The PDK used here is ASAP7 with modified .lib files: the timing, capacitance and power values were changed, while the .lef, .gds and wire RC files are unchanged. All results below are for the modified .lib, and differ from what the original PDK gives.

==> src/rtl/switch_allocator.sv <==
`default_nettype none
// ============================================================================
//  Module      : switch_allocator
//  Description : Packet-level switch allocator for a 4x4 router crossbar.
//                One round-robin arbiter per output; a grant is held until
//                the owning packet's tail flit transfers.
//  Revision    : 1.0 - initial release
// ============================================================================
module switch_allocator #(
  parameter int NPORT = 4
) (
  input  logic             clk,
  input  logic             rst_n,      // active-high synchronous reset
  input  logic [NPORT-1:0] req0,
  input  logic [NPORT-1:0] req1,
  input  logic [NPORT-1:0] req2,
  input  logic [NPORT-1:0] req3,
  input  logic [NPORT-1:0] tail,
  input  logic [NPORT-1:0] out_ready,
  output logic [NPORT-1:0] sel0,
  output logic [NPORT-1:0] sel1,
  output logic [NPORT-1:0] sel2,
  output logic [NPORT-1:0] sel3,
  output logic [NPORT-1:0] busy,
  output logic [NPORT-1:0] gnt_in
);

  localparam int IW = (NPORT > 1) ? $clog2(NPORT) : 1;

  typedef enum logic {
    IDLE   = 1'b0,
    LOCKED = 1'b1
  } state_t;

  // Per-output arbiter state
  state_t           state   [NPORT];
  logic [IW-1:0]    owner   [NPORT];
  logic [IW-1:0]    ptr     [NPORT];
  logic [NPORT-1:0] sel_q   [NPORT];

  // Combinational helpers
  logic [NPORT-1:0] req_arr [NPORT];
  logic [NPORT-1:0] nreq    [NPORT];
  logic [NPORT-1:0] owns;
  logic [NPORT-1:0] win_valid;
  logic [IW-1:0]    win_idx [NPORT];
  logic [NPORT-1:0] claimed;
  logic [NPORT-1:0] xfer;
  logic [NPORT-1:0] gnt;

  assign req_arr[0] = req0;
  assign req_arr[1] = req1;
  assign req_arr[2] = req2;
  assign req_arr[3] = req3;

  // Keep only the lowest set bit of each request (two's-complement isolation)
  always_comb begin
    for (int i = 0; i < NPORT; i++) begin
      nreq[i] = req_arr[i] & (~req_arr[i] + NPORT'(1));
    end
  end

  // Mark inputs that already own a locked output; they may not win another
  always_comb begin
    owns = '0;
    for (int j = 0; j < NPORT; j++) begin
      if (state[j] == LOCKED) owns[owner[j]] = 1'b1;
    end
  end

  // Round-robin search per idle output; lower output index wins an input tie
  always_comb begin
    logic [IW-1:0] cidx;
    claimed = '0;
    cidx    = '0;
    for (int j = 0; j < NPORT; j++) begin
      win_valid[j] = 1'b0;
      win_idx[j]   = '0;
      if (state[j] == IDLE) begin
        for (int k = 1; k <= NPORT; k++) begin
          cidx = IW'((int'(ptr[j]) + k) % NPORT);
          if (!win_valid[j] && nreq[cidx][j] && !owns[cidx]) begin
            win_valid[j] = 1'b1;
            win_idx[j]   = cidx;
          end
        end
        // A first candidate already taken by a lower output means no grant
        // this cycle; this output retries on the next one.
        if (win_valid[j] && claimed[win_idx[j]]) win_valid[j] = 1'b0;
        if (win_valid[j]) claimed[win_idx[j]] = 1'b1;
      end
    end
  end

  // Flit transfer on each locked output and the per-input grant back to buffers
  always_comb begin
    xfer = '0;
    gnt  = '0;
    for (int j = 0; j < NPORT; j++) begin
      if (!rst_n && state[j] == LOCKED) begin
        xfer[j] = nreq[owner[j]][j] & out_ready[j];
        if (xfer[j]) gnt[owner[j]] = 1'b1;
      end
    end
  end

  // Per-output IDLE/LOCKED state machine with registered sel and busy
  always_ff @(posedge clk) begin
    if (rst_n) begin
      for (int j = 0; j < NPORT; j++) begin
        state[j] <= IDLE;
        owner[j] <= '0;
        ptr[j]   <= IW'(NPORT - 1);
        sel_q[j] <= '0;
        busy[j]  <= 1'b0;
      end
    end else begin
      for (int j = 0; j < NPORT; j++) begin
        case (state[j])
          IDLE: begin
            if (win_valid[j]) begin
              state[j] <= LOCKED;
              owner[j] <= win_idx[j];
              ptr[j]   <= win_idx[j];
              sel_q[j] <= NPORT'(1) << win_idx[j];
              busy[j]  <= 1'b1;
            end
          end
          LOCKED: begin
            if (xfer[j] && tail[owner[j]]) begin
              state[j] <= IDLE;
              sel_q[j] <= '0;
              busy[j]  <= 1'b0;
            end
          end
          default: begin
            state[j] <= IDLE;
            sel_q[j] <= '0;
            busy[j]  <= 1'b0;
          end
        endcase
      end
    end
  end

  assign sel0   = sel_q[0];
  assign sel1   = sel_q[1];
  assign sel2   = sel_q[2];
  assign sel3   = sel_q[3];
  assign gnt_in = gnt;

endmodule
`default_nettype wire

==> config.mk <==
export PLATFORM = asap7
export DESIGN_NAME = switch_allocator
export DESIGN_NICKNAME = d
export VERILOG_FILES = /design/src/rtl/switch_allocator.sv
export SDC_FILE = /design/constraint.sdc
export NUM_CORES = 1
export LEC_CHECK = 0
export BC_NLDM_LIB_FILES = /design/modified/asap7sc7p5t_AO_RVT_FF_nldm_211120.lib /design/modified/asap7sc7p5t_INVBUF_RVT_FF_nldm_220122.lib /design/modified/asap7sc7p5t_OA_RVT_FF_nldm_211120.lib /design/modified/asap7sc7p5t_SIMPLE_RVT_FF_nldm_211120.lib /design/modified/asap7sc7p5t_SEQ_RVT_FF_nldm_220123.lib
export BUFFER_PORTS_ARGS = -buffer_cell BUFx2_ASAP7_75t_R
export CORE_MARGIN = 1
export CORE_UTILIZATION = 45
export CORNER = BC
export CTS_BUF_LIST = BUFx4_ASAP7_75t_R BUFx8_ASAP7_75t_R BUFx16f_ASAP7_75t_R
export DETAILED_ROUTE_END_ITERATION = 8
export PLACE_DENSITY = 0.78
export SLEW_MARGIN = 5
export SYNTH_ARGS = -nofsm -noshare
export SYNTH_HDL_FRONTEND = slang
export SYNTH_SLANG_ARGS = --single-unit
==> constraint.sdc <==
# times in ps, capacitances in fF
create_clock -name clk -period 310 [get_ports clk]
set_clock_uncertainty 10 [all_clocks]
set_input_delay 46.5 -clock clk [delete_from_list [all_inputs] [get_ports clk]]
set_output_delay 46.5 -clock clk [all_outputs]
set_load 1 [all_outputs]
==> asap7_excerpts/config.mk <==
# From asap7/config.mk (excerpt)
# The design's config.mk overrides what is set with ?=.
export DONT_USE_CELLS          = *x1p*_ASAP7* *xp*_ASAP7*
export DONT_USE_CELLS          += SDF* ICG*
export IO_PLACER_H             ?= M4
export IO_PLACER_V             ?= M5
export MIN_ROUTING_LAYER       ?= M2
export MIN_CLK_ROUTING_LAYER   ?= M4
export MAX_ROUTING_LAYER       ?= M7
==> asap7_excerpts/tech.lef <==
# From asap7/lef/asap7_tech_1x_201209.lef (excerpt)
LAYER M2
  TYPE ROUTING ;
  DIRECTION HORIZONTAL ;
  WIDTH 0.018 ;
  PITCH 0.045 0.036 ;
END M2
LAYER M3
  TYPE ROUTING ;
  DIRECTION VERTICAL ;
  PITCH 0.036 ;
  WIDTH 0.018 ;
END M3
LAYER M4
  TYPE ROUTING ;
  DIRECTION HORIZONTAL ;
  PITCH 0.048 ;
  WIDTH 0.024 ;
END M4
LAYER M5
  TYPE ROUTING ;
  DIRECTION VERTICAL ;
  PITCH 0.048 ;
  WIDTH 0.024 ;
END M5
LAYER M6
  TYPE ROUTING ;
  DIRECTION HORIZONTAL ;
  PITCH 0.064 ;
  WIDTH 0.032 ;
END M6
LAYER M7
  TYPE ROUTING ;
  DIRECTION VERTICAL ;
  PITCH 0.064 ;
  WIDTH 0.032 ;
  TYPE ROUTING ;
  DIRECTION VERTICAL ;
END M7
# From asap7/lef/asap7sc7p5t_28_R_1x_220121a.lef (excerpt)
SITE asap7sc7p5t
  CLASS CORE ;
  SIZE 0.054 BY 0.270 ;
END asap7sc7p5t
==> asap7_excerpts/setRC.tcl <==
# From asap7/setRC.tcl (excerpt)
# kohm/um and fF/um, for estimates until the routed wires are extracted.
set_layer_rc -layer M2 -resistance 4.62311E-02 -capacitance 1.84542E-01
set_layer_rc -layer M3 -resistance 3.63251E-02 -capacitance 1.53955E-01
set_layer_rc -layer M4 -resistance 2.03083E-02 -capacitance 1.89434E-01
set_layer_rc -layer M5 -resistance 1.93005E-02 -capacitance 1.71593E-01
set_layer_rc -layer M6 -resistance 1.18619E-02 -capacitance 1.76146E-01
set_layer_rc -layer M7 -resistance 1.25311E-02 -capacitance 1.47030E-01
set_wire_rc -signal -resistance 3.23151E-02 -capacitance 1.73323E-01
set_wire_rc -clock -resistance 5.13971E-02 -capacitance 1.44549E-01
==> asap7_excerpts/modified/cells.lib <==
/* modified .lib: these are not the original PDK's values */
/* An excerpt, not the whole library; the values are the modified ones that the flow read. It holds,
   for a selection of cell families, the type with the most total area after synthesis of the first
   run. Some cells of the worst setup path after synthesis of the first run are included. Some of
   that path's arcs have their delay table, with only the index points near the path's slews and
   loads. Where several tables fit an arc's edges, the slowest sets its delay; tables that set no
   delay on this path are left out. The other tables are samples, cut to their first index points.
   All files have the units and conditions of the first. Everything else is left out. */
/* /design/modified/asap7sc7p5t_AO_RVT_FF_nldm_211120.lib (modified) */
library (asap7sc7p5t_AO_RVT_FF_nldm_211120) {
  delay_model : table_lookup;
  capacitive_load_unit (1,ff);
  leakage_power_unit : "1pW";
  time_unit : "1ps";
  voltage_unit : "1V";
  nom_voltage : 0.77;
  lu_table_template (delay_template_7x7_x1) {
    variable_1 : input_net_transition;
    variable_2 : total_output_net_capacitance;
  }
  cell (AO32x1_ASAP7_75t_R) {
    area : 0.11664;
    leakage_power () {
      value : 81.0493;
    }
    pin (Y) {
      direction : output;
      function : "(A1 * A2 * A3) + (B1 * B2)";
    }
    pin (A1) {
      direction : input;
      capacitance : 0.589289;
      rise_capacitance : 0.584095;
      fall_capacitance : 0.589289;
    }
    pin (A2) {
      direction : input;
      capacitance : 0.497921;
      rise_capacitance : 0.497921;
      fall_capacitance : 0.494371;
    }
    pin (A3) {
      direction : input;
      capacitance : 0.548495;
      rise_capacitance : 0.548495;
      fall_capacitance : 0.544662;
    }
    pin (B1) {
      direction : input;
      capacitance : 0.515064;
      rise_capacitance : 0.514269;
      fall_capacitance : 0.515064;
    }
    pin (B2) {
      direction : input;
      capacitance : 0.469674;
      rise_capacitance : 0.469674;
      fall_capacitance : 0.464232;
    }
  }
  cell (AO32x2_ASAP7_75t_R) {
    area : 0.13122;
    pin (Y) {
      direction : output;
      function : "(A1 * A2 * A3) + (B1 * B2)";
      timing () {
        related_pin : "B1";
        timing_sense : positive_unate;
        timing_type : combinational;
        when : "(A1 * A2 * !A3 * B2)";
        cell_rise (delay_template_7x7_x1) {
          index_1 ("20, 40");
          index_2 ("1.44, 2.88");
          values ( \
            "27.881, 31.2814", \
            "33.4476, 36.9075" \
          );
        }
      }
    }
    pin (A1) {
      direction : input;
      capacitance : 0.595637;
      rise_capacitance : 0.590753;
      fall_capacitance : 0.595637;
    }
    pin (A2) {
      direction : input;
      capacitance : 0.497717;
      rise_capacitance : 0.497717;
      fall_capacitance : 0.494512;
    }
    pin (A3) {
      direction : input;
      capacitance : 0.548248;
      rise_capacitance : 0.548248;
      fall_capacitance : 0.544411;
    }
    pin (B1) {
      direction : input;
      capacitance : 0.516601;
      rise_capacitance : 0.516601;
      fall_capacitance : 0.516433;
    }
    pin (B2) {
      direction : input;
      capacitance : 0.470249;
      rise_capacitance : 0.470249;
      fall_capacitance : 0.465189;
    }
  }
}
/* /design/modified/asap7sc7p5t_INVBUF_RVT_FF_nldm_220122.lib (modified) */
library (asap7sc7p5t_INVBUF_RVT_FF_nldm_211120) {
  lu_table_template (delay_template_7x7_x1) {
    variable_1 : input_net_transition;
    variable_2 : total_output_net_capacitance;
  }
  power_lut_template (power_template_7x7_x1) {
    variable_1 : input_transition_time;
    variable_2 : total_output_net_capacitance;
  }
  cell (BUFx2_ASAP7_75t_R) {
    area : 0.0729;
    leakage_power () {
      value : 127.859;
    }
    pin (Y) {
      direction : output;
      function : "A";
    }
    pin (A) {
      direction : input;
      capacitance : 0.611665;
      rise_capacitance : 0.611665;
      fall_capacitance : 0.611308;
    }
  }
  cell (BUFx6f_ASAP7_75t_R) {
    area : 0.1458;
    pin (Y) {
      direction : output;
      function : "A";
      timing () {
        related_pin : "A";
        timing_sense : positive_unate;
        timing_type : combinational;
        cell_rise (delay_template_7x7_x1) {
          index_1 ("10, 20, 40");
          index_2 ("2.88, 5.76, 11.52");
          values ( \
            "14.1583, 16.0343, 19.2666", \
            "16.9723, 18.8701, 22.1164", \
            "20.8276, 22.7785, 26.1062" \
          );
        }
      }
    }
    pin (A) {
      direction : input;
      capacitance : 1.41315;
      rise_capacitance : 1.41315;
      fall_capacitance : 1.4094;
    }
  }
  cell (INVx1_ASAP7_75t_R) {
    area : 0.04374;
    leakage_power () {
      value : 33.5947;
    }
    pin (Y) {
      direction : output;
      function : "!A";
      internal_power () {
        related_pin : "A";
        rise_power (power_template_7x7_x1) {
          index_1 ("5, 10");
          index_2 ("0.72, 1.44, 2.88");
          values ( \
            "0.174848, 0.180077, 0.184368", \
            "0.168348, 0.171496, 0.174681" \
          );
        }
      }
    }
    pin (A) {
      direction : input;
      capacitance : 0.60167;
      rise_capacitance : 0.601637;
      fall_capacitance : 0.60167;
    }
  }
  cell (INVx5_ASAP7_75t_R) {
    area : 0.10206;
    pin (Y) {
      direction : output;
      function : "!A";
      timing () {
        related_pin : "A";
        timing_sense : negative_unate;
        timing_type : combinational;
        cell_fall (delay_template_7x7_x1) {
          index_1 ("10, 20");
          index_2 ("2.88, 5.76");
          values ( \
            "5.82205, 7.80754", \
            "7.25699, 9.9216" \
          );
        }
      }
    }
    pin (A) {
      direction : input;
      capacitance : 2.84101;
      rise_capacitance : 2.84101;
      fall_capacitance : 2.83547;
    }
  }
}
/* /design/modified/asap7sc7p5t_OA_RVT_FF_nldm_211120.lib (modified) */
library (asap7sc7p5t_OA_RVT_FF_nldm_211120) {
  lu_table_template (delay_template_7x7_x1) {
    variable_1 : input_net_transition;
    variable_2 : total_output_net_capacitance;
  }
  cell (OA211x2_ASAP7_75t_R) {
    area : 0.11664;
    leakage_power () {
      value : 98.883;
    }
    pin (Y) {
      direction : output;
      function : "(A1 * B * C) + (A2 * B * C)";
      timing () {
        related_pin : "A1";
        timing_sense : positive_unate;
        timing_type : combinational;
        cell_rise (delay_template_7x7_x1) {
          index_1 ("5, 10, 20");
          index_2 ("1.44, 2.88");
          values ( \
            "13.7449, 15.7929", \
            "14.7529, 16.7329", \
            "16.6936, 18.7217" \
          );
        }
      }
    }
    pin (A1) {
      direction : input;
      capacitance : 0.422109;
      rise_capacitance : 0.418578;
      fall_capacitance : 0.422109;
    }
    pin (A2) {
      direction : input;
      capacitance : 0.444927;
      rise_capacitance : 0.444652;
      fall_capacitance : 0.444927;
    }
    pin (B) {
      direction : input;
      capacitance : 0.340873;
      rise_capacitance : 0.340873;
      fall_capacitance : 0.335627;
    }
    pin (C) {
      direction : input;
      capacitance : 0.348864;
      rise_capacitance : 0.348864;
      fall_capacitance : 0.342531;
    }
  }
}
/* /design/modified/asap7sc7p5t_SIMPLE_RVT_FF_nldm_211120.lib (modified) */
library (asap7sc7p5t_SIMPLE_RVT_FF_nldm_250407) {
  lu_table_template (delay_template_7x7) {
    variable_1 : input_net_transition;
    variable_2 : total_output_net_capacitance;
  }
  power_lut_template (power_template_7x7) {
    variable_1 : input_transition_time;
    variable_2 : total_output_net_capacitance;
  }
  cell (AND3x1_ASAP7_75t_R) {
    area : 0.08748;
    cell_leakage_power : 99.9476;
    leakage_power () {
      value : 99.9476;
    }
    pin (Y) {
      direction : output;
      function : "(A * B * C)";
      timing () {
        related_pin : "A";
        timing_sense : positive_unate;
        timing_type : combinational;
        cell_rise (delay_template_7x7) {
          index_1 ("5, 10");
          index_2 ("0.72, 1.44, 2.88");
          values ( \
            "12.8275, 14.9123, 18.4722", \
            "13.8502, 15.9234, 19.4778" \
          );
        }
      }
      internal_power () {
        related_pin : "C";
        rise_power (power_template_7x7) {
          index_1 ("5, 10");
          index_2 ("0.72, 1.44, 2.88");
          values ( \
            "0.398338, 0.409155, 0.422209", \
            "0.386592, 0.397293, 0.410387" \
          );
        }
      }
    }
    pin (A) {
      direction : input;
      capacitance : 0.503058;
      rise_capacitance : 0.502365;
      fall_capacitance : 0.503058;
    }
    pin (B) {
      direction : input;
      capacitance : 0.471584;
      rise_capacitance : 0.471584;
      fall_capacitance : 0.462983;
    }
    pin (C) {
      direction : input;
      capacitance : 0.496971;
      rise_capacitance : 0.496971;
      fall_capacitance : 0.487778;
    }
  }
  cell (NAND2x1_ASAP7_75t_R) {
    area : 0.08748;
    cell_leakage_power : 105.153;
    leakage_power () {
      value : 105.153;
    }
    pin (Y) {
      direction : output;
      function : "(!A) + (!B)";
    }
    pin (A) {
      direction : input;
      capacitance : 0.906343;
      rise_capacitance : 0.906343;
      fall_capacitance : 0.87806;
    }
    pin (B) {
      direction : input;
      capacitance : 0.907662;
      rise_capacitance : 0.90631;
      fall_capacitance : 0.907662;
    }
  }
  cell (NAND3x2_ASAP7_75t_R) {
    area : 0.2916;
    pin (Y) {
      direction : output;
      function : "(!A) + (!B) + (!C)";
      timing () {
        related_pin : "C";
        timing_sense : negative_unate;
        timing_type : combinational;
        cell_rise (delay_template_7x7) {
          index_1 ("10, 20");
          index_2 ("1.44, 2.88");
          values ( \
            "14.1569, 16.5364", \
            "17.9514, 20.3572" \
          );
        }
      }
    }
    pin (A) {
      direction : input;
      capacitance : 2.42852;
      rise_capacitance : 2.42001;
      fall_capacitance : 2.42852;
    }
    pin (B) {
      direction : input;
      capacitance : 2.36959;
      rise_capacitance : 2.36959;
      fall_capacitance : 2.29418;
    }
    pin (C) {
      direction : input;
      capacitance : 2.19853;
      rise_capacitance : 2.19853;
      fall_capacitance : 2.11683;
    }
  }
  cell (NOR2x1_ASAP7_75t_R) {
    area : 0.08748;
    cell_leakage_power : 50.9189;
    leakage_power () {
      value : 50.9189;
    }
    pin (Y) {
      direction : output;
      function : "(!A * !B)";
      timing () {
        related_pin : "A";
        timing_sense : negative_unate;
        timing_type : combinational;
        cell_rise (delay_template_7x7) {
          index_1 ("5, 10");
          index_2 ("0.72, 1.44, 2.88");
          values ( \
            "5.49154, 7.02048, 10.0109", \
            "6.47794, 8.05568, 11.061" \
          );
        }
      }
    }
    pin (A) {
      direction : input;
      capacitance : 0.99139;
      rise_capacitance : 0.958003;
      fall_capacitance : 0.99139;
    }
    pin (B) {
      direction : input;
      capacitance : 1.00481;
      rise_capacitance : 1.00481;
      fall_capacitance : 1.00303;
    }
  }
  cell (OR3x1_ASAP7_75t_R) {
    area : 0.08748;
    cell_leakage_power : 80.0874;
    leakage_power () {
      value : 80.0874;
    }
    pin (Y) {
      direction : output;
      function : "(A) + (B) + (C)";
    }
    pin (A) {
      direction : input;
      capacitance : 0.47066;
      rise_capacitance : 0.47066;
      fall_capacitance : 0.469776;
    }
    pin (B) {
      direction : input;
      capacitance : 0.441495;
      rise_capacitance : 0.433051;
      fall_capacitance : 0.441495;
    }
    pin (C) {
      direction : input;
      capacitance : 0.465313;
      rise_capacitance : 0.455877;
      fall_capacitance : 0.465313;
    }
  }
  cell (OR5x1_ASAP7_75t_R) {
    area : 0.11664;
    pin (Y) {
      direction : output;
      function : "(A) + (B) + (C) + (D) + (E)";
      timing () {
        related_pin : "E";
        timing_sense : positive_unate;
        timing_type : combinational;
        cell_fall (delay_template_7x7) {
          index_1 ("5, 10, 20");
          index_2 ("0.72, 1.44, 2.88");
          values ( \
            "27.4122, 30.1746, 34.6564", \
            "28.1392, 30.8947, 35.386", \
            "29.4045, 32.1622, 36.6473" \
          );
        }
      }
    }
    pin (A) {
      direction : input;
      capacitance : 0.408485;
      rise_capacitance : 0.408485;
      fall_capacitance : 0.407114;
    }
    pin (B) {
      direction : input;
      capacitance : 0.376184;
      rise_capacitance : 0.36798;
      fall_capacitance : 0.376184;
    }
    pin (C) {
      direction : input;
      capacitance : 0.374741;
      rise_capacitance : 0.366139;
      fall_capacitance : 0.374741;
    }
    pin (D) {
      direction : input;
      capacitance : 0.375034;
      rise_capacitance : 0.365764;
      fall_capacitance : 0.375034;
    }
    pin (E) {
      direction : input;
      capacitance : 0.404387;
      rise_capacitance : 0.394527;
      fall_capacitance : 0.404387;
    }
  }
}
/* /design/modified/asap7sc7p5t_SEQ_RVT_FF_nldm_220123.lib (modified) */
library (asap7sc7p5t_SEQ_RVT_FF_nldm_220123) {
  lu_table_template (delay_template_7x7) {
    variable_1 : input_net_transition;
    variable_2 : total_output_net_capacitance;
  }
  power_lut_template (passive_power_template_7x1) {
    variable_1 : input_transition_time;
  }
  cell (DFFHQNx1_ASAP7_75t_R) {
    area : 0.2916;
    leakage_power () {
      value : 182.345;
    }
    pin (QN) {
      direction : output;
      function : "IQN";
      timing () {
        related_pin : "CLK";
        timing_sense : non_unate;
        timing_type : rising_edge;
        cell_rise (delay_template_7x7) {
          index_1 ("5, 10");
          index_2 ("0.72, 1.44");
          values ( \
            "20.928, 22.9934", \
            "21.9032, 23.944" \
          );
        }
      }
    }
    pin (CLK) {
      direction : input;
      capacitance : 0.480249;
      rise_capacitance : 0.476053;
      fall_capacitance : 0.480249;
      internal_power () {
        when : "(!D * !QN)";
        fall_power (passive_power_template_7x1) {
          index_1 ("5, 10");
          values ( \
            "0.642345, 0.63716" \
          );
        }
      }
    }
    pin (D) {
      direction : input;
      capacitance : 0.571642;
      rise_capacitance : 0.571642;
      fall_capacitance : 0.569716;
    }
    ff (IQN,IQNN) {
      clocked_on : "CLK";
      next_state : "!D";
    }
  }
}
The following results are with the modified .lib, not the original.
* Word-level counts from Yosys, hierarchy flattened
Memories as Yosys holds them, arrays and structs flattened. Cells that the tools add are included.
Word-level totals: RAM bits 36, word-level logic and storage cells 520, output and inout bits 24, memories 4, input port bits 26, register bits after elaboration 4
Memories:
- sel_q | words 4, width 4, read ports 4, clocked after Yosys merged registers in 0, wr ports 4, RTL line 39 | logic [NPORT-1:0] sel_q [NPORT];
- owner | words 4, width 2, read ports 4, clocked after Yosys merged registers in 0, wr ports 4, RTL line 37 | logic [IW-1:0] owner [NPORT];
- ptr | words 4, width 2, read ports 4, clocked after Yosys merged registers in 0, wr ports 4, RTL line 38 | logic [IW-1:0] ptr [NPORT];
- state | words 4, width 1, read ports 4, clocked after Yosys merged registers in 0, wr ports 4, RTL line 36 | state_t state [NPORT];
Operators by class: multiplexer cells 281, reduce and logical (&&, ||, !) cells 80, order comparisons 51, add/sub/neg operators 20, eq/ne operators 8, bitwise logic cells 68, shift-type cells 4
Operators by type and width (number):
- 4-bit binary-select mux with 2-bit select | 20
- 4-bit 2-to-1 mux | 36
- 1-bit 2-to-1 mux | 138
- 2-bit 2-to-1 mux | 42
- 2-bit by 3-bit less-than comparator with 1-bit output (second input constant) | 24
- 3-bit greater-or-equal comparator (second input constant) | 20
- 2-bit NOT with 3-bit output | 20
- 1-bit binary-select mux with 2-bit select | 24
- 1-bit logical AND | 47
- 4-bit OR | 8
- 3-bit 2-to-1 mux | 10
- 1-bit logical NOT | 29
- 1-bit OR | 24
- 2-bit by 1-bit adder with 2-bit output (second input constant) | 8
- 2-bit adder (second input constant) | 8
- 4-bit by 1-bit adder with 4-bit output (second input constant) | 4
- 4-bit bitwise AND | 4
- 4-bit NOT | 4
- 1-bit by 2-bit << shifter with 4-bit output (first input constant) | 4
- 1-bit demux with 2-bit select | 7
- 2-bit by 1-bit greater-or-equal comparator with 1-bit output (second input constant) | 7
- 2-bit by 1-bit inequality test with 1-bit output (second input constant) | 4
- 2-bit inequality test (second input constant) | 4
- 1-bit case mux with 2 select lines | 4
- other kinds (3) | 12

* Longest topological paths before layout
Gate-level depths: netlist of the first run.
depth in word-level cells 64, gate-level depth with buffers 10, mapped depth without buffers 7

* Worst setup path after synthesis of the first run
OpenSTA, ideal clock, no wires.
kind reg-to-reg, from memory state[2] in the netlist's numbering, to memory sel_q[3][2], arrival time 207.6 ps, library setup time 9.5 ps, required time 290.5 ps, slack 82.9 ps, period minus slack after synthesis 227.1 ps, buffers on the path 1, cell stages (with the launch flop) 9, cell sequence DFFHQNx1 -> BUFx6f -> INVx5 -> AO33x2 -> OR5x1 -> AO32x1 -> AO221x2 -> NAND3x2 -> AO32x2
RTL lines (RTL line):
- start, declared | 36
- end, declared | 39

* Use of the excerpt's cells after synthesis of the first run
Instances and area:
- DFFHQNx1 | number 40, total area 11.664 µm²
- AND3x1 | number 33, total area 2.887 µm²
- INVx1 | number 56, total area 2.449 µm²
- NAND2x1 | number 24, total area 2.100 µm²
- OA211x2 | number 15, total area 1.750 µm²
- OR3x1 | number 20, total area 1.750 µm²
- NOR2x1 | number 17, total area 1.487 µm²
- AO32x1 | number 12, total area 1.400 µm²
- BUFx2 | number 13, total area 0.948 µm²
- OR5x1 | number 5, total area 0.583 µm²
- NAND3x2 | number 1, total area 0.292 µm²
- BUFx6f | number 1, total area 0.146 µm²
- AO32x2 | number 1, total area 0.131 µm²
- INVx5 | number 1, total area 0.102 µm²
- types not in the excerpt (24) | number 137, total area 15.965 µm²
- all cells | number 376, total area 43.653 µm²

* Slew, load and delay along the worst setup path after synthesis of the first run
OpenSTA, ideal clock, no wires.
Start of the path: kind reg-to-reg, launch clock arrival 0.0 ps
Arc by arc:
- DFFHQNx1 | arc CLK -> QN, edge in and out rise -> rise, input transition 0.0 ps, output load 1.41 fF, cell delay 22.0 ps
- BUFx6f | arc A -> Y, edge in and out rise -> rise, input transition 10.7 ps, output load 9.19 fF, cell delay 18.2 ps
- INVx5 | arc A -> Y, edge in and out rise -> fall, input transition 14.0 ps, output load 2.63 fF, cell delay 6.2 ps
- AO33x2 | arc B2 -> Y, edge in and out fall -> fall, input transition 7.0 ps, output load 1.72 fF, cell delay 32.4 ps
- OR5x1 | arc E -> Y, edge in and out fall -> fall, input transition 13.1 ps, output load 0.99 fF, cell delay 29.6 ps
- AO32x1 | arc A3 -> Y, edge in and out fall -> fall, input transition 11.2 ps, output load 0.60 fF, cell delay 25.2 ps
- AO221x2 | arc B1 -> Y, edge in and out fall -> fall, input transition 9.0 ps, output load 2.60 fF, cell delay 29.7 ps
- NAND3x2 | arc C -> Y, edge in and out fall -> rise, input transition 14.7 ps, output load 2.75 fF, cell delay 18.1 ps
- AO32x2 | arc B1 -> Y, edge in and out rise -> rise, input transition 21.9 ps, output load 0.57 fF, cell delay 26.4 ps
End of the path: arrival time 207.6 ps, required time 290.5 ps, slack 82.9 ps

The following results are with the modified .lib, not the original.
==> metrics.txt, run 1 <==
# TYPE chip_impl_metric gauge
chip_impl_metric{name="detail_route.first_pass.iterations",unit=""} 6
chip_impl_metric{name="wl_m2",unit="µm"} 366
chip_impl_metric{name="synth.top_cell.area_share",unit=""} 0.2672
chip_impl_metric{name="power.leakage",unit="nW"} 37.12
chip_impl_metric{name="worst-path-max-fanout",unit=""} 15
chip_impl_info{name="path_class",value="flop to output pin"} 1
chip_impl_metric{name="gpl.final_weighted_congestion",unit=""} 0.6223
chip_impl_metric{name="first_iter_violations",unit=""} 104
chip_impl_info{name="outcome",value="finished, final reports clean"} 1
chip_impl_metric{name="routed-via-count",unit=""} 3812
chip_impl_metric{name="ios",unit=""} 50
chip_impl_metric{name="pre_cts_slack",unit="ps"} 54.47
chip_impl_metric{name="max-vdd-ir-drop",unit="V"} 0.003686
chip_impl_metric{name="power.share.sequential",unit=""} 0.391
chip_impl_metric{name="cp.arrival",unit="ps"} 240
chip_impl_info{name="rsz0062_at_grt",value="false"} 1
chip_impl_metric{name="clk_pin_slew_worst_paths",unit="ps"} 20
chip_impl_info{name="ys.flop_type",value="DFFHQNx1"} 1
chip_impl_metric{name="synthesis.nets",unit=""} 402
chip_impl_metric{name="antenna_cells_inserted",unit=""} 0
chip_impl_info{name="hold_path.startpoint",value="sel_q[2][0]"} 1
chip_impl_info{name="yosys-top-cells-area",value="DFFHQNx1, AND3x1, INVx1, NAND2x1, AND2x2"} 1
chip_impl_info{name="hold_end",value="sel_q[2][0]"} 1
chip_impl_metric{name="ys_warn_count",unit=""} 1
chip_impl_metric{name="routedWlPerCell",unit="µm"} 2.067
chip_impl_info{name="ctsRootBufferMaster",value="BUFx4"} 1
chip_impl_metric{name="die_h",unit="µm"} 11.85
chip_impl_info{name="busiest_layer",value="M2"} 1
chip_impl_metric{name="use_m3",unit=""} 0.1705
chip_impl_info{name="cp-end-kind",value="output pin"} 1
chip_impl_metric{name="clock_sink_count",unit=""} 40
chip_impl_metric{name="reg2reg_setup_slack",unit="ps"} 55
chip_impl_info{name="r2r_start",value="state[3]"} 1
chip_impl_metric{name="post-dp-hpwl",unit="µm"} 800.2
chip_impl_metric{name="number_of_nets_in_the_layout",unit=""} 442
chip_impl_metric{name="power.density",unit="mW/mm²"} 12420
chip_impl_metric{name="cts-root-to-sink-buffers",unit=""} 2
chip_impl_metric{name="post-cts-setup-buffer-count",unit=""} 0
chip_impl_metric{name="drv.max_cap_violation_count",unit=""} 0
chip_impl_info{name="final_common_cell",value="INVx1"} 1
chip_impl_metric{name="switching_share",unit=""} 0.3366
chip_impl_metric{name="core_area",unit="µm²"} 95.00
chip_impl_metric{name="cts_bufs_inserted",unit=""} 5
chip_impl_metric{name="die_width",unit="µm"} 11.85
chip_impl_metric{name="syn_avg_cell_area",unit="µm²"} 0.1161
chip_impl_metric{name="die_area",unit="µm²"} 140.4
chip_impl_metric{name="drv_slew",unit=""} 0
chip_impl_metric{name="worst_r2r_path_depth",unit=""} 7
chip_impl_info{name="startpoint_type",value="flop"} 1
chip_impl_metric{name="postRouteAntennaNets",unit=""} 0
chip_impl_metric{name="port_buffers",unit=""} 49
chip_impl_metric{name="drive_above_1_share",unit=""} 0.3022
chip_impl_metric{name="synth_cell_type_count",unit=""} 38
chip_impl_metric{name="worst-slew-pin-transition",unit="ps"} 59.47
chip_impl_metric{name="final.period_utilization",unit=""} 0.9566
chip_impl_metric{name="initial_utilization",unit=""} 0.4595
chip_impl_metric{name="cts_hold_repair.buffers",unit=""} 0
chip_impl_info{name="worst_hold_path_type",value="flop to flop"} 1
chip_impl_metric{name="yosysSeqAreaShare",unit=""} 0.2672
chip_impl_metric{name="grt_overflow_total",unit=""} 0
chip_impl_metric{name="timing.setup.tns",unit="ps"} 0
chip_impl_metric{name="netSwitchingPower",unit="µW"} 204.8
chip_impl_metric{name="fin_worst_setup_slack",unit="ps"} 13.45
chip_impl_metric{name="synthesis.instances",unit=""} 376
chip_impl_info{name="post-synth-top-area-cell",value="DFFHQNx1"} 1
chip_impl_metric{name="via_per_inst",unit=""} 7.796
chip_impl_metric{name="cell_internal_pwr",unit="µW"} 403.7
chip_impl_info{name="layout_common_cells",value="INVx1, BUFx2, DFFHQNx1, AND3x1, NAND2x1"} 1
chip_impl_metric{name="largest_net_degree_at_the_start_of_global_routing",unit=""} 17
chip_impl_metric{name="synth.cell_area",unit="µm²"} 43.65
chip_impl_metric{name="routed_wirelength",unit="mm"} 1.011
chip_impl_metric{name="rows",unit=""} 36
chip_impl_metric{name="gr-usage-all-layers",unit=""} 0.08870
chip_impl_info{name="worstReg2RegEnd",value="sel_q[0][2]"} 1
chip_impl_metric{name="drc_errors",unit=""} 0
chip_impl_metric{name="timing.final.setup_violations",unit=""} 0
chip_impl_metric{name="synth-async-reset-ratio",unit=""} 0
chip_impl_metric{name="gr-usage-m2",unit=""} 0.2068
chip_impl_metric{name="clkLatencyLatePin",unit="ps"} 48
chip_impl_metric{name="grt_use_m4",unit=""} 0.02966
chip_impl_metric{name="dr_wl_m4",unit="µm"} 137
chip_impl_metric{name="post-route-min-period",unit="ps"} 296.5
chip_impl_metric{name="grt_first_pass_wirelength",unit="mm"} 1.603
chip_impl_metric{name="final.fill_count",unit=""} 534
chip_impl_metric{name="cts.repair.resized",unit=""} 0
chip_impl_info{name="tritoncts",value="built"} 1
chip_impl_metric{name="route.m3.wl",unit="µm"} 463
chip_impl_metric{name="comb_power_share",unit=""} 0.347
chip_impl_metric{name="timing_hold_violations_final",unit=""} 0
chip_impl_metric{name="clk_network_pwr_share",unit=""} 0.262
chip_impl_metric{name="hold_depth",unit=""} 1
chip_impl_metric{name="ys_seq_elements",unit=""} 40
chip_impl_metric{name="critical_path_required",unit="ps"} 254
chip_impl_metric{name="h-tree-depth",unit=""} 2
chip_impl_metric{name="maxSlewHeadroom",unit=""} 0.8142
chip_impl_metric{name="area.growth.synth_to_final",unit="%"} 12.22
chip_impl_metric{name="timing.fmax",unit="MHz"} 3372
chip_impl_metric{name="via_count_of_the_first_global_routing_pass",unit=""} 3461
worst max-delay path, cell delays in order, from the launching register on:
cell	delay (ps)
DFFHQNx1	45
INVx1	29
AND3x1	14
OR3x1	17
AND5x1	20
AO33x2	32
OR3x1	18
BUFx2	16
sequential cells by signal (all words and copies together) (netlist names):
name,count
state,4
owner,8
busy,4
sel_q,16
ptr,8
layout make-up:
class | count | area (µm²) | share of cell area
tap | 72 | 2.100 | 0.04286
sequential | 40 | 11.66 | 0.2381
clock inverter | 1 | 0.07290 | 0.001488
multi-input combinational | 259 | 27.88 | 0.5690
clock buffer | 7 | 0.8602 | 0.01756
timing repair buffer | 51 | 3.747 | 0.07649
inverter | 59 | 2.668 | 0.05446
synth_stat cells, types with 6 or more instances:
library cell	number
OA21x2	11
NAND2x1	24
OA211x2	15
DFFHQNx1	40
AND2x2	21
AO21x1	12
OR3x1	20
OAI22x1	9
AND4x1	14
AO32x1	12
OR4x1	11
AND3x1	33
NOR3x1	6
BUFx2	13
NOR2x1	17
INVx1	56
worst max path at each step:
stage	cells past startpoint	startpoint	slack (ps)	end
after floorplan	8	state[2]	83	sel_q[3][2]
after global placement	7	state[3]	57	sel_q[3][2]
after detailed placement	7	state[3]	54	sel_q[3][2]
after CTS	7	owner[1][0]	17	gnt_in[1]
after global routing	7	owner[1][0]	8	gnt_in[1]
final	7	owner[1][0]	13	gnt_in[1]
per-stage QoR:
step,hold slack (ps),std cells,utilization,total power [mW],cell area (µm²)
floorplan,10.14,376,-,0.4156,43.65
finish,10.98,489,0.5157,0.6085,48.99
global route,11.89,489,0.5157,0.6258,48.99
detailed placement,10.91,481,0.5058,0.4531,48.06
global placement,10.78,481,0.5058,0.4504,48.06
CTS,11.04,489,0.5157,0.6077,48.99
routing by layer:
metal | part of all wire | up-vias
M2 | 0.36 | 1983
M5 | 0.043 | 0
M1 | - | 1466
M6 | 0 | 0
M4 | 0.14 | 51
M7 | 0 | -
M3 | 0.46 | 312
power by group through the flow:
stage          sequential, mW  combinational [mW]  clock, mW
2_1_floorplan           0.224               0.192          0
3_3_place_gp            0.244               0.207          0
3_5_place_dp            0.244               0.209          0
4_1_cts                 0.238               0.210      0.160
5_1_grt                 0.240               0.221      0.165
6_report                0.238               0.211      0.159
kinds of logic (layout without fill, tap and decap cells):
| family | Yosys count | after routing | share of synthesized area |
|---|---|---|---|
| compound gates | 97 | 97 | 0.2789 |
| buf+inv | 77 | 118 | 0.09419 |
| simple gates | 162 | 162 | 0.3597 |
| flops | 40 | 40 | 0.2672 |
(Power assumes the default switching activity.)
==> run 2: changes to the inputs <==
==> constraint.sdc (replaced) <==
# times in ps, capacitances in fF
create_clock -name clk -period 310 [get_ports clk]
set_clock_uncertainty 10 [all_clocks]
set_input_delay 31 -clock clk [delete_from_list [all_inputs] [get_ports clk]]
set_output_delay 31 -clock clk [all_outputs]
set_load 1 [all_outputs]
The following results are with the modified .lib, not the original.
==> run 2 against run 1 <==
First-iteration DRC count rose by 2.9%. Largest power group unchanged. Clock-buffer cell count is 1 lower. Critical path depth up 1. Critical endpoint is now gnt_in[0]. Flip-flop and latch count stayed put. Total power is 3.9% lower. Sequential power hardly changed.
==> metrics.txt, run 2 (synthesis gave the netlist of run 1 again) <==
# TYPE chip_impl_metric gauge
chip_impl_metric{name="gr-usage-all-layers",unit=""} 0.08879
chip_impl_metric{name="timing.fmax",unit="MHz"} 3544
chip_impl_metric{name="core_area",unit="µm²"} 95.00
chip_impl_metric{name="rows",unit=""} 36
chip_impl_metric{name="hold_depth",unit=""} 3
chip_impl_metric{name="ios",unit=""} 50
chip_impl_metric{name="timing.setup.tns",unit="ps"} 0
chip_impl_metric{name="gpl.final_weighted_congestion",unit=""} 0.6343
chip_impl_metric{name="largest_register_ff_count",unit=""} 16
chip_impl_info{name="cp-end-kind",value="output pin"} 1
chip_impl_metric{name="timing_hold_violations_final",unit=""} 0
chip_impl_metric{name="drive_above_1_share",unit=""} 0.2957
chip_impl_metric{name="worst_r2r_path_depth",unit=""} 7
chip_impl_metric{name="critical_path_required",unit="ps"} 269
chip_impl_metric{name="power.leakage",unit="nW"} 36.79
chip_impl_metric{name="die_area",unit="µm²"} 140.4
chip_impl_metric{name="largest_net_degree_at_the_start_of_global_routing",unit=""} 17
chip_impl_metric{name="maxSlewHeadroom",unit=""} 0.7710
chip_impl_metric{name="antenna_cells_inserted",unit=""} 0
chip_impl_metric{name="die_h",unit="µm"} 11.85
chip_impl_info{name="outcome",value="finished, final reports clean"} 1
chip_impl_metric{name="postRouteAntennaNets",unit=""} 0
chip_impl_metric{name="grt_overflow_total",unit=""} 0
chip_impl_info{name="startpoint_type",value="flop"} 1
chip_impl_metric{name="slowest_delay",unit="ps"} 41
chip_impl_metric{name="routed_wirelength",unit="mm"} 1.026
chip_impl_metric{name="pre_cts_slack",unit="ps"} 54.93
chip_impl_metric{name="power.density",unit="mW/mm²"} 11990
chip_impl_metric{name="h-tree-depth",unit=""} 2
chip_impl_info{name="slowest_stage_cell_crit_path",value="DFFHQNx1"} 1
chip_impl_metric{name="port_buffers",unit=""} 49
chip_impl_metric{name="drv_slew",unit=""} 0
chip_impl_metric{name="cts-root-to-sink-buffers",unit=""} 2
chip_impl_metric{name="fin_worst_setup_slack",unit="ps"} 27.84
chip_impl_metric{name="clk_pin_slew_worst_paths",unit="ps"} 19
chip_impl_metric{name="via_per_inst",unit=""} 7.957
chip_impl_metric{name="clock_sink_count",unit=""} 40
chip_impl_metric{name="routed-via-count",unit=""} 3883
chip_impl_metric{name="area.growth.synth_to_final",unit="%"} 11.66
chip_impl_info{name="register_containing_the_most_flip_flops_in_the_final_layout",value="sel_q"} 1
chip_impl_metric{name="first_iter_violations",unit=""} 107
chip_impl_metric{name="reg2reg_setup_slack",unit="ps"} 53
chip_impl_metric{name="via_count_of_the_first_global_routing_pass",unit=""} 3556
chip_impl_metric{name="cts_hold_repair.buffers",unit=""} 0
chip_impl_metric{name="number_of_nets_in_the_layout",unit=""} 441
chip_impl_metric{name="post-dp-hpwl",unit="µm"} 813.6
chip_impl_metric{name="timing.final.setup_violations",unit=""} 0
chip_impl_info{name="path_class",value="flop to output pin"} 1
chip_impl_metric{name="drc_errors",unit=""} 0
chip_impl_info{name="critPathTopFamily",value="simple AND/OR/NAND/NOR gates"} 1
chip_impl_metric{name="routedWlPerCell",unit="µm"} 2.102
chip_impl_info{name="most_common_cell_on_crit_path",value="OR3x1"} 1
chip_impl_metric{name="post-cts-setup-buffer-count",unit=""} 0
chip_impl_metric{name="max-vdd-ir-drop",unit="V"} 0.003658
chip_impl_info{name="final_common_cell",value="INVx1"} 1
chip_impl_metric{name="drv.max_cap_violation_count",unit=""} 0
chip_impl_metric{name="die_width",unit="µm"} 11.85
chip_impl_metric{name="final.period_utilization",unit=""} 0.9102
chip_impl_metric{name="grt_first_pass_wirelength",unit="mm"} 1.625
chip_impl_metric{name="detail_route.first_pass.iterations",unit=""} 4
chip_impl_info{name="timing.critical_path.cells",value="INVx1 -> AND3x1 -> OR3x1 -> OA211x2 -> AND2x2 -> AO32x1 -> OR3x1 -> BUFx2"} 1
chip_impl_metric{name="worst-path-max-fanout",unit=""} 13
chip_impl_metric{name="cp.arrival",unit="ps"} 241
chip_impl_info{name="worst_hold_path_type",value="input port to flop"} 1
chip_impl_info{name="hold_path.startpoint",value="rst_n"} 1
chip_impl_metric{name="post-route-min-period",unit="ps"} 282.2
chip_impl_info{name="hold_end",value="busy[0]"} 1
chip_impl_metric{name="clkLatencyLatePin",unit="ps"} 47
chip_impl_info{name="tritoncts",value="built"} 1
chip_impl_metric{name="timing.critical_path.buf_inv",unit=""} 2
chip_impl_info{name="layout_common_cells",value="INVx1, BUFx2, DFFHQNx1, AND3x1, NAND2x1"} 1
chip_impl_metric{name="worst-slew-pin-transition",unit="ps"} 73.29
chip_impl_info{name="rsz0062_at_grt",value="false"} 1
chip_impl_metric{name="initial_utilization",unit=""} 0.4595
chip_impl_metric{name="cts_bufs_inserted",unit=""} 5
chip_impl_info{name="top_regs",value="sel_q: 16 flops, owner: 8 flops, ptr: 8 flops"} 1
chip_impl_metric{name="cts.repair.resized",unit=""} 0
chip_impl_info{name="ctsRootBufferMaster",value="BUFx4"} 1
chip_impl_info{name="worstReg2RegEnd",value="sel_q[0][2]"} 1
chip_impl_info{name="r2r_start",value="state[3]"} 1
## run 2: cell count changes in the layout (fill, tap and decap cells not counted)
cell / previous run / this run
BUFx8: 2 / 1
BUFx3: 2 / 1
INVx1: 56 / 58
INVx3: 1 / 0
## run 2: tightest hold or removal path, stage by stage
cell and delay [ps]:
BUFx2 12, BUFx3 24, OAI22x1 6
## run 2: worst max-delay path by stage
stage	end	slack, ps	cells past startpoint	from
after global routing	gnt_in[1]	21	7	owner[1][0]
after floorplan	sel_q[3][2]	83	8	state[2]
after detailed placement	sel_q[3][2]	55	7	state[3]
final	gnt_in[0]	28	8	owner[2][0]
after global placement	sel_q[3][2]	57	7	state[3]
after CTS	gnt_in[1]	32	7	owner[1][0]
## run 2: area by class of cell
cell class / instances / area [µm²]
multi-input combinational: 259 / 27.88
fill: 560 / 46.26
timing repair buffer: 50 / 3.660
clock buffer: 6 / 0.6853
inverter: 59 / 2.668
clock inverter: 2 / 0.08748
sequential: 40 / 11.66
tap: 72 / 2.100
## run 2: routing by layer
layer	GRT usage	vias up	wire (µm)
M7	0	-	0
M6	0	0	0
M5	0.02681	2	46
M4	0.03257	65	146
M3	0.1752	353	473
M2	0.1989	1999	359
M1	-	1464	-
## run 2: per-stage QoR
stage / hold WS (ps) / instance area (µm²) / total power [mW] / std cells / util
floorplan: 10.14 / 43.65 / 0.4156 / 376 / -
global placement: 10.76 / 47.97 / 0.4502 / 480 / 0.5049
detailed placement: 11.03 / 47.97 / 0.4530 / 480 / 0.5049
CTS: 10.26 / 48.74 / 0.5840 / 488 / 0.5130
global route: 9.600 / 48.74 / 0.6027 / 488 / 0.5130
finish: 9.672 / 48.74 / 0.5846 / 488 / 0.5130
## run 2: report_power, final
group	total (mW)	internal (mW)	leakage, nW	switching, mW
clock	0.135	0.0760	0.817	0.0590
sequential	0.239	0.202	7.58	0.0366
combinational	0.211	0.105	28.4	0.106
==> run 3: changes to the inputs <==
- PLACE_DENSITY: 0.78 -> 0.8
- clock period: 310 -> 230 ps (I/O delays scaled with it)
The following results are with the modified .lib, not the original.
==> run 3 against run 2 <==
The run now ends with setup timing unresolved. Critical path depth is 1 lower. Utilization is 3.1 points higher. Die area stayed put. Final cell count is 5.5% higher. Register-to-register slack worse by 54 ps. Critical endpoint is now gnt_in[3].
==> metrics.txt, run 3 (synthesis gave the netlist of run 1 again) <==
# TYPE chip_impl_metric gauge
chip_impl_info{name="outcome",value="finished with violations"} 1
chip_impl_info{name="violations",value="setup timing"} 1
chip_impl_info{name="top_regs",value="sel_q: 16 flops, owner: 8 flops, ptr: 8 flops"} 1
chip_impl_metric{name="timing_hold_violations_final",unit=""} 0
chip_impl_metric{name="power.share.sequential",unit=""} 0.365
chip_impl_info{name="register_containing_the_most_flip_flops_in_the_final_layout",value="sel_q"} 1
chip_impl_metric{name="h-tree-depth",unit=""} 2
chip_impl_metric{name="final.period_utilization",unit=""} 1.051
chip_impl_metric{name="drv_slew",unit=""} 0
chip_impl_metric{name="first_iter_violations",unit=""} 117
chip_impl_metric{name="detail_route.first_pass.iterations",unit=""} 4
chip_impl_metric{name="switching_share",unit=""} 0.3384
chip_impl_metric{name="clk_pin_slew_worst_paths",unit="ps"} 19
chip_impl_metric{name="largest_net_degree_at_the_start_of_global_routing",unit=""} 17
chip_impl_metric{name="initial_utilization",unit=""} 0.4595
chip_impl_metric{name="postRouteAntennaNets",unit=""} 0
chip_impl_metric{name="via_count_of_the_first_global_routing_pass",unit=""} 3684
chip_impl_info{name="worst_setup_startpoint",value="owner[2][0]"} 1
chip_impl_metric{name="worst_r2r_path_depth",unit=""} 7
chip_impl_metric{name="cts-root-to-sink-buffers",unit=""} 2
chip_impl_metric{name="post-route-min-period",unit="ps"} 241.7
chip_impl_metric{name="clk_network_pwr_share",unit=""} 0.221
chip_impl_metric{name="drv.max_cap_violation_count",unit=""} 0
chip_impl_metric{name="worst-slew-pin-transition",unit="ps"} 50.96
chip_impl_metric{name="port_buffers",unit=""} 49
chip_impl_metric{name="reg2reg_setup_slack",unit="ps"} -1
chip_impl_metric{name="fin_total_pwr",unit="µW"} 840.6
chip_impl_metric{name="clkLatencyLatePin",unit="ps"} 47
chip_impl_metric{name="power.density",unit="mW/mm²"} 16260
chip_impl_metric{name="routed-via-count",unit=""} 4012
chip_impl_metric{name="core_area",unit="µm²"} 95.00
chip_impl_metric{name="cp.arrival",unit="ps"} 209
chip_impl_metric{name="power.leakage",unit="nW"} 42.20
chip_impl_metric{name="timing.fmax",unit="MHz"} 4137
chip_impl_info{name="r2r_start",value="owner[2][0]"} 1
chip_impl_metric{name="via_per_inst",unit=""} 7.790
chip_impl_metric{name="die_area",unit="µm²"} 140.4
chip_impl_metric{name="largest_register_ff_count",unit=""} 16
chip_impl_metric{name="maxSlewHeadroom",unit=""} 0.8407
chip_impl_metric{name="routed_wirelength",unit="mm"} 1.079
chip_impl_metric{name="post-dp-hpwl",unit="µm"} 850.6
chip_impl_metric{name="die_h",unit="µm"} 11.85
chip_impl_metric{name="comb_power_share",unit=""} 0.414
chip_impl_metric{name="critical_path_required",unit="ps"} 197
chip_impl_metric{name="area.growth.synth_to_final",unit="%"} 18.44
chip_impl_info{name="rsz0062_at_grt",value="true"} 1
chip_impl_metric{name="gpl.final_weighted_congestion",unit=""} 0.6649
chip_impl_metric{name="timing.final.setup_violations",unit=""} 5
chip_impl_metric{name="grt_overflow_total",unit=""} 0
chip_impl_metric{name="final_core_utilization",unit=""} 0.5442
chip_impl_metric{name="cts_hold_repair.buffers",unit=""} 0
chip_impl_metric{name="drive_above_1_share",unit=""} 0.3589
chip_impl_info{name="final_common_cell",value="INVx1"} 1
chip_impl_info{name="ctsRootBufferMaster",value="BUFx4"} 1
chip_impl_metric{name="clock_sink_count",unit=""} 40
chip_impl_metric{name="grt_first_pass_wirelength",unit="mm"} 1.707
chip_impl_metric{name="netSwitchingPower",unit="µW"} 284.5
chip_impl_metric{name="fin_worst_setup_slack",unit="ps"} -11.71
chip_impl_info{name="worst_hold_path_type",value="input port to flop"} 1
chip_impl_metric{name="die_width",unit="µm"} 11.85
chip_impl_metric{name="rows",unit=""} 36
chip_impl_info{name="startpoint_type",value="flop"} 1
chip_impl_metric{name="worst-path-max-fanout",unit=""} 4
chip_impl_metric{name="antenna_cells_inserted",unit=""} 0
chip_impl_metric{name="ios",unit=""} 50
chip_impl_info{name="tritoncts",value="built"} 1
chip_impl_info{name="path_class",value="flop to output pin"} 1
chip_impl_metric{name="gr-usage-all-layers",unit=""} 0.09356
chip_impl_info{name="cp-end-kind",value="output pin"} 1
chip_impl_metric{name="drc_errors",unit=""} 0
chip_impl_metric{name="max-vdd-ir-drop",unit="V"} 0.005760
chip_impl_metric{name="cts_bufs_inserted",unit=""} 5
chip_impl_metric{name="number_of_nets_in_the_layout",unit=""} 468
chip_impl_info{name="cp-endpoint",value="gnt_in[3]"} 1
chip_impl_metric{name="cell_internal_pwr",unit="µW"} 556.1
chip_impl_info{name="hold_path.startpoint",value="rst_n"} 1
chip_impl_metric{name="routedWlPerCell",unit="µm"} 2.095
chip_impl_info{name="worstReg2RegEnd",value="sel_q[3][2]"} 1
chip_impl_info{name="layout_common_cells",value="INVx1, BUFx2, DFFHQNx1, AND3x1, BUFx3"} 1
==> run 3: cell types whose count changed in the layout (fill, tap and decap cells not counted), sizes merged <==
| cell | before | now |
|---|---|---|
| BUF | 56 | 83 |
==> run 3: critical path, cell delays in order (launching register included) <==
cell and delay, ps:
DFFHQNx2 33, BUFx6f 17, AND3x1 8, OR3x1 15, OA211x2 21, AO33x2 34, OR3x1 18, BUFx3 14
==> run 3: power by group through the flow <==
stage / registers (mW) / logic, mW / clock network (mW)
2_1_floorplan: 0.301 / 0.259 / 0
3_3_place_gp: 0.316 / 0.320 / 0
3_5_place_dp: 0.317 / 0.323 / 0
4_1_cts: 0.307 / 0.340 / 0.185
5_1_grt: 0.309 / 0.362 / 0.194
6_report: 0.307 / 0.348 / 0.186
==> run 3: layout make-up <==
type / instances / area (µm²)
fillers: 520 / 43.30
repair buffers: 77 / 6.255
clock inverters: 2 / 0.08748
well taps: 72 / 2.100
inverters: 59 / 2.726
multi-input cells: 259 / 28.11
flip-flops and latches: 40 / 11.74
clock buffers: 6 / 0.6853
==> run 3: what timing repair did <==
action                                  in CTS  in global routing
cloned                                       0                  0
endpoints found under the setup margin       4                  5
setup buffers                                5                  2
pin swaps                                    9                  2
gates resized for setup                     16                  1
==> run 3: per-stage QoR <==
stage | setup slack (ps) | cell area, µm² | hold WS (ps) | std cells | setup TNS, ps
after global routing | -13.93 | 51.70 | 0.7472 | 515 | -61.58
after global placement | 9.335 | 49.83 | 10.75 | 500 | 0
final | -11.71 | 51.70 | 0.3464 | 515 | -44.83
after CTS | -10.10 | 51.51 | 1.720 | 513 | -38.43
after detailed placement | 5.460 | 49.83 | 10.89 | 500 | 0
after floorplan | 2.899 | 43.65 | 10.14 | 376 | 0
==> run 3: layer usage <==
metal  track usage  routed length (µm)  vias to the layer above
M4         0.03373                 150                       60
M2          0.2152                 376                     2069
M6               0                   4                        0
M3          0.1770                 492                      361
M1               -                   -                     1518
M7               0                   0                        -
M5         0.03313                  54                        4
==> run 3: worst min-delay path by stage <==
stage                        endpoint  cells after the start
final                         busy[0]                      3
after global routing          busy[0]                      3
after CTS                     busy[0]                      3
after detailed placement      busy[0]                      1
after global placement        busy[0]                      1
after floorplan           sel_q[2][0]                      1
